File: src/rtl/alu_forward_ctrl.sv
// -----------------------------------------------------------------------------
// alu_forward_ctrl
//
// Forwarding and load-use hazard controller for the semiMIPS five-stage
// pipeline. Destination tags of the instructions in EX, MEM and WB are tracked
// in three slots. From these tags and the instruction currently in ID the block
// derives:
//   * the ALU operand forwarding selects. They are computed while the consumer
//     sits in ID and registered, so they are valid while it occupies EX.
//   * the load-use stall and the ID/EX bubble request for the front end.
//   * a saturating count of stall cycles.
//
// Ports
//   clk          pipeline clock, all state updates on the rising edge
//   rst          asynchronous, active-high reset
//   id_valid     ID stage holds a real instruction
//   id_rs/id_rt  source register numbers of the ID instruction
//   id_use_rs/id_use_rt  ID instruction actually reads rs / rt
//   id_dest      destination register of the ID instruction
//   id_regwrite  ID instruction writes id_dest
//   id_memread   ID instruction is a load
//   flush        branch/jump redirect, squashes the ID instruction
//   fwd_a/fwd_b  operand mux selects: 00 register file, 10 EX/MEM ALU result,
//                01 MEM/WB writeback value (11 is never driven)
//   stall        hold PC and IF/ID this cycle (combinational)
//   bubble       ID/EX loads a NOP this cycle (combinational)
//   stall_cnt    saturating count of stall cycles
// -----------------------------------------------------------------------------
module alu_forward_ctrl #(
    parameter int RADDR = 5,
    parameter int CNTW  = 16
) (
    input  logic             clk,
    input  logic             rst,
    input  logic             id_valid,
    input  logic [RADDR-1:0] id_rs,
    input  logic [RADDR-1:0] id_rt,
    input  logic             id_use_rs,
    input  logic             id_use_rt,
    input  logic [RADDR-1:0] id_dest,
    input  logic             id_regwrite,
    input  logic             id_memread,
    input  logic             flush,
    output logic [1:0]       fwd_a,
    output logic [1:0]       fwd_b,
    output logic             stall,
    output logic             bubble,
    output logic [CNTW-1:0]  stall_cnt
);

    typedef enum logic [1:0] {
        FWD_REG = 2'b00,   // register file read data
        FWD_WB  = 2'b01,   // MEM/WB writeback value
        FWD_ALU = 2'b10    // EX/MEM ALU result
    } fwd_sel_t;

    // Tag information carried down the pipeline for one instruction.
    typedef struct packed {
        logic             valid;
        logic [RADDR-1:0] dest;
        logic             regwrite;
        logic             memread;
    } slot_t;

    localparam logic [CNTW-1:0] CNT_ONE = CNTW'(1);

    slot_t    ex_slot;
    slot_t    mem_slot;
    slot_t    wb_slot;
    slot_t    id_entry;

    fwd_sel_t fwd_a_q;
    fwd_sel_t fwd_b_q;
    fwd_sel_t fwd_a_next;
    fwd_sel_t fwd_b_next;

    logic     load_use_rs;
    logic     load_use_rt;

    // A slot produces register r only if it really writes it; r0 is hardwired
    // to zero, so it is never a forwarding or stall source.
    function automatic logic produces(input slot_t s, input logic [RADDR-1:0] r);
        return s.valid && s.regwrite && (s.dest == r) && (r != '0);
    endfunction

    // Nearer producer wins. A load in EX has no ALU result to forward; that
    // case is covered by the stall, after which the load sits in MEM.
    function automatic fwd_sel_t select_src(
        input logic             used,
        input logic [RADDR-1:0] r,
        input slot_t            ex_s,
        input slot_t            mem_s
    );
        if (!used) begin
            return FWD_REG;
        end
        if (produces(ex_s, r) && !ex_s.memread) begin
            return FWD_ALU;
        end
        if (produces(mem_s, r)) begin
            return FWD_WB;
        end
        return FWD_REG;
    endfunction

    // -------------------------------------------------------------------------
    // Hazard detection
    // -------------------------------------------------------------------------
    assign load_use_rs = id_use_rs && produces(ex_slot, id_rs) && ex_slot.memread;
    assign load_use_rt = id_use_rt && produces(ex_slot, id_rt) && ex_slot.memread;

    // A redirect squashes the ID instruction, so its hazard is moot: flush wins.
    assign stall  = id_valid && !flush && (load_use_rs || load_use_rt);
    assign bubble = stall || flush || !id_valid;

    // -------------------------------------------------------------------------
    // Next EX slot and next forwarding selects
    // -------------------------------------------------------------------------
    always_comb begin
        // NOTE: every variable written here gets a default first, so no path
        // leaves it unassigned and no latch is inferred.
        id_entry   = '0;
        fwd_a_next = FWD_REG;
        fwd_b_next = FWD_REG;

        // A bubbled slot is kept all-zero, not just marked invalid, so stale
        // tags never linger in the pipeline.
        if (!bubble) begin
            id_entry.valid    = 1'b1;
            id_entry.dest     = id_dest;
            id_entry.regwrite = id_regwrite;
            id_entry.memread  = id_memread;

            fwd_a_next = select_src(id_use_rs, id_rs, ex_slot, mem_slot);
            fwd_b_next = select_src(id_use_rt, id_rt, ex_slot, mem_slot);
        end
    end

    // -------------------------------------------------------------------------
    // Tag pipeline and registered selects
    // -------------------------------------------------------------------------
    always_ff @(posedge clk or posedge rst) begin
        if (rst) begin
            ex_slot  <= '0;
            mem_slot <= '0;
            wb_slot  <= '0;
            fwd_a_q  <= FWD_REG;
            fwd_b_q  <= FWD_REG;
        end else begin
            // NOTE: non-blocking assignments let the slots shift as a true
            // pipeline; each slot loads its upstream neighbour's old value.
            ex_slot  <= id_entry;
            mem_slot <= ex_slot;
            wb_slot  <= mem_slot;
            fwd_a_q  <= fwd_a_next;
            fwd_b_q  <= fwd_b_next;
        end
    end

    assign fwd_a = fwd_a_q;
    assign fwd_b = fwd_b_q;

    // -------------------------------------------------------------------------
    // Stall performance counter, saturates at all-ones
    // -------------------------------------------------------------------------
    always_ff @(posedge clk or posedge rst) begin
        if (rst) begin
            stall_cnt <= '0;
        end else if (stall && (stall_cnt != '1)) begin
            stall_cnt <= stall_cnt + CNT_ONE;
        end
    end

    // -------------------------------------------------------------------------
    // Invariants. The WB slot only ages tags; the register file writes before
    // it reads, so WB producers never need forwarding. Its contents are kept
    // for debug and checked here together with the other slots.
    // -------------------------------------------------------------------------
    always @(posedge clk) begin
        if (!rst) begin
            assert (ex_slot.valid  || (ex_slot  == '0));
            assert (mem_slot.valid || (mem_slot == '0));
            assert (wb_slot.valid  || (wb_slot  == '0));
            assert (fwd_a_q != 2'b11);
            assert (fwd_b_q != 2'b11);
        end
    end

endmodule

File: config.mk
export PLATFORM = asap7
export DESIGN_NAME = alu_forward_ctrl
export DESIGN_NICKNAME = d
export VERILOG_FILES = /design/src/rtl/alu_forward_ctrl.sv
export SDC_FILE = /design/constraint.sdc
export NUM_CORES = 1
export LEC_CHECK = 0
export BUFFER_PORTS_ARGS = -buffer_cell BUFx4_ASAP7_75t_R
export CAP_MARGIN = 20
export CELL_PAD_IN_SITES_DETAIL_PLACEMENT = 0
export CELL_PAD_IN_SITES_GLOBAL_PLACEMENT = 1
export CORE_ASPECT_RATIO = 2
export CORE_UTILIZATION = 44
export CORNER = WC
export CTS_CLUSTER_SIZE = 8
export DETAILED_ROUTE_END_ITERATION = 10
export PLACE_DENSITY = 0.89
export SLEW_MARGIN = 15
export SYNTH_ARGS = -nofsm -noshare
export SYNTH_HDL_FRONTEND = slang
export SYNTH_SLANG_ARGS = --single-unit
File: constraint.sdc
# times in ps, capacitances in fF
create_clock -name clk -period 565 [get_ports clk]
set_input_delay 56.5 -clock clk [delete_from_list [all_inputs] [get_ports clk]]
set_output_delay 56.5 -clock clk [all_outputs]
set_load 0.5 [all_outputs]
Word-level counts from Yosys, hierarchy flattened
Index checks and enable logic that the tools add are counted.

operators by class
  $add $sub $neg = 1
  eq/ne operators = 5
  multiplexer cells = 33
  reduce and logical (&&, ||, !) cells = 27

operator list
  kind                                            count
  two-way mux 2 bit                               14
  == test 5 bit                                   4
  logical AND 1 bit                               19
  two-way mux 1 bit                               18
  adder 16 x 1 -> 16 bit (second input constant)  1
  inequality test 16 bit (second input constant)  1
  nonzero test 5 bit                              2
  two-way mux 8 bit                               1
  zero test 1 bit                                 3
  logical OR 1 bit                                3

storage, ports and cells
  flip-flop bits (word level) = 35
  input port bits = 23
  output and inout port bits = 22
  word-level logic and storage cells = 76

Depth between registers and ports, before layout
Gate-level depths: netlist of the first run.

  depth after elaboration = 19
  depth in mapped cells = 7
  mapped depth without buffers = 6

Least setup slack after synthesis of the first run
No wires, ideal clock.

  path kind = register to register
  start point = register stall_cnt[3]
  end point = register stall_cnt[1]
  arrival time = 429.3 ps
  data required time = 527.6 ps
  slack = 98.4 ps
  cell stages (with the launch flop) = 7
  path buffers = 1
  period minus slack after synthesis = 466.6 ps
  path through = DFFASRHQNx1 > OR5x1 > OR5x2 > NOR2x2 > BUFx6f > OR3x2 > XNOR2x1

on the way
  word-level cells in the longest chain between the ends = 2

RTL lines
  element                   RTL line  source
  start: declaration        48        output logic [CNTW-1:0] stall_cnt
  start signal: assignment  170       stall_cnt <= stall_cnt + CNT_ONE;
  inequality test 16 bit    169       end else if (stall && (stall_cnt != '1)) begin
  logical AND 1 bit         169

No other way between the ends.
A chain may end at the register's enable or synchronous reset.

Worst setup path in the final report of the first run
  start point = register ex_slot[6] (netlist name)
  end point = output stall

on the way
  word-level cells in the longest chain between the ends = 7

RTL lines
  element                                            RTL line  source
  start: declaration                                 67        slot_t ex_slot;
  start signal: assignment                           152       ex_slot <= id_entry;
  == test 5 bit                                      83        return s.valid && s.regwrite && (s.dest == r) && (r != '0);
  logical AND 1 bit (2 in a row)                     83
  logical AND 1 bit (on tied branches) (2 in a row)  109, 110
  logical OR 1 bit (*)                               113       assign stall = id_valid && !flush && (load_use_rs || load_use_rt);
  logical AND 1 bit (*)                              113
  end: declaration                                   46        output logic stall,

Mark *: on every way between the ends. The rest lies on a longest branch, timed or not.

==> results of run 1 <==
## flip-flops by register name (all words and copies together) (netlist names)
name and count:
fwd_b 2, mem_slot 7, ex_slot 8, fwd_a 2
stall_cnt 16
## power by group through the flow
stage               combinational [mW]  clock, mW  sequential [mW]
finish                          0.0137     0.0412           0.0375
global placement                0.0134          0           0.0384
CTS                             0.0135     0.0415           0.0375
global route                    0.0145     0.0436           0.0375
floorplan                      0.00857          0           0.0383
detailed placement              0.0135          0           0.0385
## final cells by class
cell class	instances	area, um^2
tap	80	2.33
tie	35	1.53
clock buffer	7	0.889
fill	335	23.1
inverter	33	1.46
multi-input combinational	99	12.2
sequential	35	13.3
timing repair buffer	46	4.64
## per-layer routing
layer | track usage | share of wire
M7 | 0 | 0
M6 | 0 | 0
M5 | 0.0389 | 0.069
M4 | 0.0235 | 0.095
M3 | 0.137 | 0.57
M2 | 0.101 | 0.26
## cells by family after synthesis
kind of cell | count (synthesis) | synth area share
AND/OR/NAND/NOR | 61 | 0.233
buffers and inverters | 36 | 0.0658
flip-flops | 35 | 0.487
XOR/XNOR | 30 | 0.183
AO/OA/AOI/OAI | 7 | 0.0294
other | 1 | 0.00161
## worst register-to-register path, stage delays in order, from the launching register on
cell and delay (ps):
DFFASRHQNx1 116, OR5x1 98, OR5x2 110, NOR2x2 49
OR4x2 47, OR3x1 31, XNOR2x1 33
## timing repair
item                                    in CTS  in global routing
endpoints found under the setup margin       0                  1
resized for setup                            0                  0
setup buffers                                0                  1
## layout by cell type (no fill, tap or decap)
master       count
BUFx4           49
DFFASRHQNx1     35
TIEHIx1         35
INVx1           32
XOR2x2          18
XNOR2x1         12
OR3x1           11
AND2x2          10
NOR2x1           6
OR5x1            6
AND4x1           5
OR4x1            4
AND3x1           3
OA21x2           3
OR2x2            2
NAND3x1          2
NAND2x1          2
OR4x2            2
OAI21x1          2
AND5x1           2
BUFx2            2
AOI22x1          1
OA211x2          1
AND5x2           1
OR5x2            1
AO21x2           1
NOR2x2           1
NOR3x1           1
OR3x2            1
AND2x4           1
INVx2            1
BUFx10           1
BUFx8            1
## worst max path at each step
stage,start,to,slack (ps),depth (start not counted)
4_1_cts,ex_slot[6],bubble,12,7
6_report,ex_slot[6],stall,26,6
3_3_place_gp,stall_cnt[3],stall_cnt[4],63,6
3_5_place_dp,stall_cnt[3],stall_cnt[4],58,6
2_1_floorplan,stall_cnt[3],stall_cnt[1],98,6
5_1_grt,ex_slot[6],bubble,6,7
## through the flow
step	cells	setup WS (ps)
after floorplan	204	98.4
after global placement	326	62.7
after detailed placement	326	58.0
after CTS	333	11.9
after global routing	335	5.89
final	335	25.8
## cell usage after synthesis (2+ instances only)
cell | count | share of area
DFFASRHQNx1 | 35 | 0.49
INVx1 | 33 | 0.053
XOR2x2 | 18 | 0.11
XNOR2x1 | 12 | 0.077
OR3x1 | 11 | 0.035
AND2x2 | 10 | 0.032
NOR2x1 | 6 | 0.019
OR5x1 | 6 | 0.026
AND4x1 | 5 | 0.019
OR4x1 | 4 | 0.015
AND3x1 | 3 | 0.0096
AND5x1 | 2 | 0.0086
NAND2x1 | 2 | 0.0064
NAND3x1 | 2 | 0.012
OA21x2 | 2 | 0.0075
OAI21x1 | 2 | 0.0086
OR2x2 | 2 | 0.0064
OR4x2 | 2 | 0.0086
==> run summary, run 1 <==
POWER
----------------------------------------------------------------------------------------
Portion of total power attributed to combinational logic                           0.149
Clk pwr share                                                                      0.446
Worst vdd ir                                                                     1.74 mV
Seq pwr share                                                                      0.406
Overall power                                                                  0.0923 mW
Cell leakage power                                                                396 nW
Power per Cell Area                                                         2540 nW/um^2
Internal power contribution                                                    0.0669 mW
Net switching share of the total power                                             0.272
Switching pwr                                                                  0.0251 mW

STA
----------------------------------------------------------------------------------------
Final critical-path required period                                               539 ps
Final number of max-transition violations                                              0
FMAX                                                                            1.85 GHz
Final hold slack                                                                 16.4 ps
Worst slew margin relative to its limit                                            0.298
Total negative setup slack                                                          0 ps
Fin Clk Skew                                                                     5.35 ps
Period utilisation layout                                                          0.954
Finish-stage setup viols                                                               0
Actual transition at the worst max-transition pin                                 225 ps
Hold violation count in the final report                                               0
Unrepaired setup endpoints after global routing                                       no

DIE
----------------------------------------------------------------------------------------
Initial standard-cell utilization of the core                                      0.458
Die area                                                                       99.3 um^2
Core box area                                                                  59.5 um^2
Die height                                                                       13.1 um
Width of the chip                                                                7.56 um
Number of rows in the core area                                                       40
I/O pins                                                                              45

LOGIC SYNTHESIS
----------------------------------------------------------------------------------------
Synthesized instance count                                                           170
Sequential share of the synthesized area                                           0.487
Synth async-reset ratio                                                             1.00
Cell area after synthesis                                                      27.3 um^2
Ys flop type                                                                 DFFASRHQNx1
Total of flip-flops plus latches after synthesis                                      35
Distinct cell type count after synthesis                                              31
Synthesis warning total                                                                1
Post-Syn Area per Cell                                                        0.160 um^2

DETAILED ROUTING
----------------------------------------------------------------------------------------
Routed M3 length                                                                  266 um
Remaining number of nets flagged by the antenna check after routing                    0
Via density per instance                                                            5.23
Total via count after detailed routing                                             1,752
DRC errors left                                                                        0
Length of routed M4 wiring                                                         44 um
Number of detailed-route iterations in the first pass                                  4
Sum of routed wire segments on M2                                                 122 um
Routed wirelength normalized by instance count                                   1.39 um
Total routed wirelength                                                           465 um
Initial detailed-routing violation count                                              13

WORST SETUP PATH
----------------------------------------------------------------------------------------
Worst reg2reg path endpoint                                                 stall_cnt[4]
Maximum net fanout on the critical path                                               17
Kind of start point of the critical path                                            flop
Startpoint-to-endpoint class of the critical path                           flop to primary output
CP max stage delay                                                                110 ps
Launch point of the worst reg-to-reg path                                   stall_cnt[3]
Number of buffer and inverter stages on the critical path                              2
Depth of the most critical reg-to-reg path                                             6
Register-to-register setup slack                                                   56 ps
Required time of the critical path                                                508 ps
Highest-delay cell along the critical path                                   DFFASRHQNx1
Nature of the critical path endpoint                                        primary output
Arrival time at the worst endpoint                                                483 ps
Ordered list of cells on the worst path                                     XOR2x2 -> AND5x2 -> NAND3x1 -> AO21x2 -> INVx1 -> BUFx4
Family with the most delay on the worst path                                  flip-flops

CLOCKING
----------------------------------------------------------------------------------------
Clock tree from TritonCTS                                                           done
Clock slew at reported path FFs                                                    29 ps
Hold buffer count at CTS                                                               0
Clock Sink Count                                                                      35
Clock insertion delay at the later pin of the skew report                          80 ps
CTS buffer count                                                                       5
Clock root buffer master                                                           BUFx4
Maximum root-to-sink buffer count                                                      2
Total number of H-tree levels                                                          2

GLOBAL ROUTING
----------------------------------------------------------------------------------------
GRT overflow                                                                           0
Largest net degree at the start of global routing                                     36
Global-route wire length before repair                                            783 um
Overall track demand over capacity in global routing                              0.0618
Vias in the first global route                                                     1,782

PLACED DESIGN
----------------------------------------------------------------------------------------
Port bufs                                                                             44
Placed Instance Area                                                           35.3 um^2
Weighted congestion at the end of routability-driven global placement              0.485
Total half-perimeter wirelength after legalization and detailed placement         372 um

HOLD PATH
----------------------------------------------------------------------------------------
Hold Path Sink                                                                ex_slot[1]
Hold Path Class                                                             input port to flop
Hold Crit Depth                                                                        2
Hold path startpoint                                                         id_regwrite

CELLS AND AREA
----------------------------------------------------------------------------------------
Antenna Diode Count                                                                    0
Final design utilization                                                           0.611
Post-layout instance area                                                      36.4 um^2
Layout overhead on the synthesized area                                            33.4%
Share of cells above drive strength 1                                              0.376
Nets                                                                                 278

STATUS
----------------------------------------------------------------------------------------
Status                                                                         completed

RUN
----------------------------------------------------------------------------------------
Max-cap viol count                                                                     0

Power figures use the tool's default switching activity.
==> run 2: changes to the inputs <==
- CORE_UTILIZATION: 44 -> 48
- PLACE_DENSITY: 0.89 -> 0.95
- clock period: 565 -> 660 ps (I/O delays scaled with it)
==> run summary, run 2 (same netlist as run 1, synthesis figures left out) <==
HOLD PATH
----------------------------------------------------------------------------------------
Hold Path Sink                                                                ex_slot[6]   was ex_slot[1]
Hold path startpoint                                                          id_dest[4]   was id_regwrite
Hold Crit Depth                                                                        2   unchanged
Hold Path Class                                                             input port to flop   unchanged

GLOBAL ROUTING
----------------------------------------------------------------------------------------
Global Route M3 Usage                                                              0.150   was 0.137
GR Layer Usage M4                                                                 0.0313   was 0.0235
Global-route M2 utilization                                                       0.0996   was 0.101
Vias in the first global route                                                     1,810   was 1,782
Peak-usage layer in the global routing report                                         M3   unchanged
Largest net degree at the start of global routing                                     36   unchanged
Overall track demand over capacity in global routing                              0.0663   was 0.0618
Global-route wire length before repair                                            756 um   was 783 um
GRT overflow                                                                           0   unchanged

CLOCKING
----------------------------------------------------------------------------------------
Clock slew at reported path FFs                                                    46 ps   was 29 ps
Clock insertion delay at the later pin of the skew report                          77 ps   was 80 ps
Hold buffer count at CTS                                                               0   unchanged
Count of instances resized after the clock tree is built                               0   unchanged
CTS buffer count                                                                       5   unchanged
Maximum root-to-sink buffer count                                                      2   unchanged
Clock root buffer master                                                           BUFx2   was BUFx4
Clock tree from TritonCTS                                                           done   unchanged
Clock Sink Count                                                                      35   unchanged
Total number of H-tree levels                                                          2   unchanged
Setup fix buffers added after clock tree synthesis                                     0   unchanged

DIE
----------------------------------------------------------------------------------------
I/O pins                                                                              45   unchanged
Die height                                                                       12.7 um   was 13.1 um
Width of the chip                                                                7.33 um   was 7.56 um
Initial standard-cell utilization of the core                                      0.489   was 0.458
Die area                                                                       92.7 um^2   was 99.3 um^2
Number of rows in the core area                                                       39   was 40
Core box area                                                                  55.7 um^2   was 59.5 um^2

CELLS AND AREA
----------------------------------------------------------------------------------------
Final design utilization                                                           0.644   was 0.611
Biggest register                                                               stall_cnt   unchanged
Non-filler instance count after layout                                               330   was 335
Antenna Diode Count                                                                    0   unchanged
Most frequent cells in the layout                                           44 x BUFx4, 35 x DFFASRHQNx1, 35 x TIEHIx1   was 49 x BUFx4, 35 x DFFASRHQNx1, 35 x TIEHIx1
Number of flip-flops under the largest register name                                  16   unchanged
Nets                                                                                 275   was 278
Share of cells above drive strength 1                                              0.369   was 0.376
Filler cell count in the final layout                                                297   was 335
Largest registers ranked by flip-flop count                                 stall_cnt: 16 flops, ex_slot: 8 flops, mem_slot: 7 flops   unchanged
Layout overhead on the synthesized area                                            31.8%   was 33.4%
Most frequent standard cell in the layout excluding fill and tap cells             BUFx4   unchanged

WORST SETUP PATH
----------------------------------------------------------------------------------------
Highest-delay cell along the critical path                                   DFFASRHQNx1   unchanged
Family with the most delay on the worst path                                simple AND/OR/NAND/NOR gates   was flip-flops
Startpoint-to-endpoint class of the critical path                           flop to primary output   unchanged
Launch point of the worst reg-to-reg path                                   stall_cnt[0]   was stall_cnt[3]
Maximum net fanout on the critical path                                               11   was 17
Crit. path cell count                                                                  7   was 6
Ordered list of cells on the worst path                                     XOR2x2 -> AND5x2 -> NAND3x1 -> AND2x2 -> OA21x2 -> INVx1 -> BUFx4   was XOR2x2 -> AND5x2 -> NAND3x1 -> AO21x2 -> INVx1 -> BUFx4
Worst reg2reg path endpoint                                                 stall_cnt[4]   unchanged
Kind of start point of the critical path                                            flop   unchanged
Register-to-register setup slack                                                  144 ps   was 56 ps
Required time of the critical path                                                594 ps   was 508 ps
Nature of the critical path endpoint                                        primary output   unchanged
CP max stage delay                                                                118 ps   was 110 ps
Number of buffer and inverter stages on the critical path                              2   unchanged
Depth of the most critical reg-to-reg path                                             6   unchanged
Arrival time at the worst endpoint                                                495 ps   was 483 ps

STA
----------------------------------------------------------------------------------------
Hold violation count in the final report                                               0   unchanged
FMAX                                                                            1.78 GHz
Unrepaired setup endpoints after global routing                                       no   unchanged
Final number of max-transition violations                                              0   unchanged
Final critical-path required period                                               561 ps
Worst slew margin relative to its limit                                            0.289   was 0.298
Finish-stage setup viols                                                               0   unchanged
Final hold slack                                                                 22.4 ps   was 16.4 ps
Fin Clk Skew                                                                     6.78 ps   was 5.35 ps
Setup slack of the critical path after layout                                    99.3 ps   was 25.8 ps
Actual transition at the worst max-transition pin                                 228 ps   was 225 ps
Period utilisation layout                                                          0.850
Total negative setup slack                                                          0 ps   unchanged

DETAILED ROUTING
----------------------------------------------------------------------------------------
Routed wirelength normalized by instance count                                   1.39 um   about the same
DRC errors left                                                                        0   unchanged
Via density per instance                                                            5.10   was 5.23
Total via count after detailed routing                                             1,684   was 1,752
Initial detailed-routing violation count                                              21   was 13
Number of detailed-route iterations in the first pass                                  2   was 4
Total routed wirelength                                                           460 um   was 465 um
Remaining number of nets flagged by the antenna check after routing                    0   unchanged

PLACED DESIGN
----------------------------------------------------------------------------------------
Setup slack at placement                                                          147 ps   was 58.0 ps
Total half-perimeter wirelength after legalization and detailed placement         377 um   was 372 um
Port bufs                                                                             44   unchanged
Weighted congestion at the end of routability-driven global placement              0.485   about the same
Total instance count after detailed placement                                        323   was 326

STATUS
----------------------------------------------------------------------------------------
Status                                                                         completed   unchanged

RUN
----------------------------------------------------------------------------------------
Max-cap viol count                                                                     0   unchanged

POWER
----------------------------------------------------------------------------------------
Power per Cell Area                                                         2050 nW/um^2   was 2540 nW/um^2
Cell leakage power                                                                387 nW   was 396 nW
Worst vdd ir                                                                     1.66 mV   was 1.74 mV

[run 2: cell types whose count changed in the layout (fill, tap and decap cells not counted)]
| cell | previous run | this run |
|---|---|---|
| BUFx2 | 2 | 5 |
| OA21x2 | 3 | 2 |
| BUFx4 | 49 | 44 |
[run 2: power breakdown]
part / internal, mW / switching (mW)
sequential: 0.0311 / 0.000804
clock: 0.0150 / 0.0149
combinational: 0.00629 / 0.00505
[run 2: layout make-up]
type	count	area, um^2	share of cell area
multi-input cells	98	12.1	0.338
repair buffers	44	4.49	0.125
clock buffers	7	0.744	0.0207
flip-flops and latches	35	13.3	0.369
inverters	33	1.46	0.0406
well taps	78	2.27	0.0633
tie cells	35	1.53	0.0426
[run 2: worst max-delay path by stage]
stage                     slack [ps]            to         start
final                             99        bubble    ex_slot[6]
after global routing              77        bubble    ex_slot[3]
after CTS                         95        bubble    ex_slot[6]
after detailed placement         147  stall_cnt[4]  stall_cnt[0]
after global placement           157  stall_cnt[4]  stall_cnt[0]
after floorplan                  193  stall_cnt[1]  stall_cnt[3]
[run 2: metrics by stage]
stage	area, um^2	total power [mW]
4_1_cts	35.9	0.0740
3_3_place_gp	35.2	0.0444
2_1_floorplan	28.7	0.0402
3_5_place_dp	35.2	0.0445
6_report	35.9	0.0735
5_1_grt	35.9	0.0763
[run 2: per-layer routing]
| metal | vias to the layer above | wire length (um) |
|---|---|---|
| M7 | - | 0 |
| M6 | 0 | 0 |
| M5 | 0 | 30 |
| M4 | 29 | 38 |
| M3 | 78 | 269 |
| M2 | 919 | 121 |
| M1 | 658 | - |
==> run 3: changes to the inputs <==
- CORE_UTILIZATION: 48 -> 44
- PLACE_DENSITY: 0.95 -> 0.89
- clock period: 660 -> 550 ps (I/O delays scaled with it)
==> run summary, run 3 (same netlist as run 1, synthesis figures left out) <==
GLOBAL ROUTING
----------------------------------------------------------------------------------------
Vias in the first global route                                                     1,891   was 1,810
GRT overflow                                                                           0   unchanged
Global-route wire length before repair                                            821 um   was 756 um
Largest net degree at the start of global routing                                     36   unchanged
Overall track demand over capacity in global routing                              0.0643   was 0.0663

CELLS AND AREA
----------------------------------------------------------------------------------------
Antenna Diode Count                                                                    0   unchanged
Nets                                                                                 286   was 275
Largest registers ranked by flip-flop count                                 stall_cnt: 16 flops, ex_slot: 8 flops, mem_slot: 7 flops   unchanged
Most frequent cells in the layout                                           49 x BUFx4, 35 x DFFASRHQNx1, 35 x TIEHIx1   was 44 x BUFx4, 35 x DFFASRHQNx1, 35 x TIEHIx1
Final design utilization                                                           0.624   was 0.644
Most frequent standard cell in the layout excluding fill and tap cells             BUFx4   unchanged
Non-filler instance count after layout                                               344   was 330
Share of cells above drive strength 1                                              0.402   was 0.369
Biggest register                                                               stall_cnt   unchanged
Layout overhead on the synthesized area                                            36.3%   was 31.8%
Number of flip-flops under the largest register name                                  16   unchanged
Post-layout instance area                                                      37.1 um^2   was 35.9 um^2

DETAILED ROUTING
----------------------------------------------------------------------------------------
Via density per instance                                                            5.06   was 5.10
DRC errors left                                                                        0   unchanged
Length of routed M4 wiring                                                         35 um   was 38 um
Total via count after detailed routing                                             1,741   was 1,684
Number of detailed-route iterations in the first pass                                  3   was 2
Routed wirelength normalized by instance count                                   1.43 um   was 1.39 um
Sum of routed wire segments on M2                                                 140 um   was 121 um
Highest metal layer used by the detailed router                                       M5   unchanged
Remaining number of nets flagged by the antenna check after routing                    0   unchanged
Initial detailed-routing violation count                                              45   was 21
Total routed wirelength                                                           492 um   was 460 um
Routed M3 length                                                                  283 um   was 269 um

PLACED DESIGN
----------------------------------------------------------------------------------------
Total half-perimeter wirelength after legalization and detailed placement         393 um   was 377 um
Weighted congestion at the end of routability-driven global placement              0.488   was 0.485
Placed Instance Area                                                           35.4 um^2   was 35.2 um^2
Total instance count after detailed placement                                        327   was 323
Setup slack at placement                                                         55.0 ps   was 147 ps
Port bufs                                                                             44   unchanged

DIE
----------------------------------------------------------------------------------------
Width of the chip                                                                7.56 um   was 7.33 um
Initial standard-cell utilization of the core                                      0.458   was 0.489
Core box area                                                                  59.5 um^2   was 55.7 um^2
Die height                                                                       13.1 um   was 12.7 um
Number of rows in the core area                                                       40   was 39
Die area                                                                       99.3 um^2   was 92.7 um^2
I/O pins                                                                              45   unchanged

CLOCKING
----------------------------------------------------------------------------------------
Clock slew at reported path FFs                                                    31 ps   was 46 ps
Total number of H-tree levels                                                          2   unchanged
Clock Sink Count                                                                      35   unchanged
Maximum root-to-sink buffer count                                                      2   unchanged
Hold buffer count at CTS                                                               0   unchanged
Clock root buffer master                                                           BUFx4   was BUFx2
CTS buffer count                                                                       5   unchanged
Clock tree from TritonCTS                                                           done   unchanged
Clock insertion delay at the later pin of the skew report                          80 ps   was 77 ps

STA
----------------------------------------------------------------------------------------
FMAX                                                                            1.89 GHz
Finish-stage setup viols                                                               0   unchanged
Hold violation count in the final report                                               0   unchanged
Worst slew margin relative to its limit                                            0.288   was 0.289
Period utilisation layout                                                          0.962
Actual transition at the worst max-transition pin                                 228 ps   about the same
Final number of max-transition violations                                              0   unchanged
Total negative setup slack                                                          0 ps   unchanged
Unrepaired setup endpoints after global routing                                       no   unchanged
Setup slack of the critical path after layout                                    20.7 ps   was 99.3 ps
Final critical-path required period                                               529 ps
Final hold slack                                                                 13.4 ps   was 22.4 ps
Fin Clk Skew                                                                     4.52 ps   was 6.78 ps

WORST SETUP PATH
----------------------------------------------------------------------------------------
Startpoint-to-endpoint class of the critical path                           flop to primary output   unchanged
Nature of the critical path endpoint                                        primary output   unchanged
Maximum net fanout on the critical path                                                5   was 11
Required time of the critical path                                                495 ps   was 594 ps
Arrival time at the worst endpoint                                                474 ps   was 495 ps
Kind of start point of the critical path                                            flop   unchanged

POWER
----------------------------------------------------------------------------------------
Power per Cell Area                                                         2580 nW/um^2   was 2050 nW/um^2
Worst vdd ir                                                                     1.86 mV   was 1.66 mV
Cell leakage power                                                                409 nW   was 387 nW
Overall power                                                                  0.0957 mW   was 0.0735 mW

STATUS
----------------------------------------------------------------------------------------
Status                                                                         completed   unchanged

HOLD PATH
----------------------------------------------------------------------------------------
Hold Path Class                                                             input port to flop   unchanged

RUN
----------------------------------------------------------------------------------------
Max-cap viol count                                                                     0   unchanged

-- run 3: cell types whose count changed in the layout (fill, tap and decap cells not counted), sizes merged --
cell / previous run / this run
BUF: 51 / 61
INV: 33 / 34
OA21: 2 / 3
-- run 3: final cells by class --
| class | instances | area [um^2] |
|---|---|---|
| well taps | 80 | 2.33 |
| clock inverters | 1 | 0.0875 |
| fillers | 338 | 22.4 |
| tie cells | 35 | 1.53 |
| flip-flops and latches | 35 | 13.3 |
| multi-input cells | 99 | 12.4 |
| repair buffers | 54 | 5.22 |
| inverters | 33 | 1.46 |
| clock buffers | 7 | 0.860 |
-- run 3: final timing paths --
path                       depth (start not counted)         start  slack [ps]      endpoint
setup / recovery                                   7    ex_slot[6]          21        bubble
hold / removal                                     2   id_regwrite          13    ex_slot[1]
setup reg to reg                                   6  stall_cnt[1]          54  stall_cnt[4]
hold reg to reg                                    1    ex_slot[1]          73   mem_slot[1]
max in group asynchronous                          2           rst         461   mem_slot[3]
min in group asynchronous                          2           rst          42  stall_cnt[8]
-- run 3: repair_timing --
| item | CTS | global route |
|---|---|---|
| gates resized for setup | 0 | 1 |
| pin swaps | 0 | 1 |
| setup buffers | 2 | 6 |
| setup endpoints to repair | 1 | 2 |
| gates cloned | 0 | 1 |
-- run 3: metal layers --
metal,GRT usage,vias up
M1,-,683
M3,0.144,72
M5,0.0369,0
M6,0,0
M2,0.106,958
M7,0,-
M4,0.0235,28
-- run 3: power by group --
part / leakage [nW] / switching [mW] / internal (mW)
combinational: 322 / 0.00618 / 0.00781
sequential: 71.0 / 0.000985 / 0.0374
clock: 16.3 / 0.0198 / 0.0231
-- run 3: worst max-delay path: stages (launching register included) --
cell         delay [ps]
DFFASRHQNx1         112
XOR2x2               63
AND5x2               65
NAND3x2              20
AND2x2               36
OA21x2               47
INVx1                17
BUFx4                34
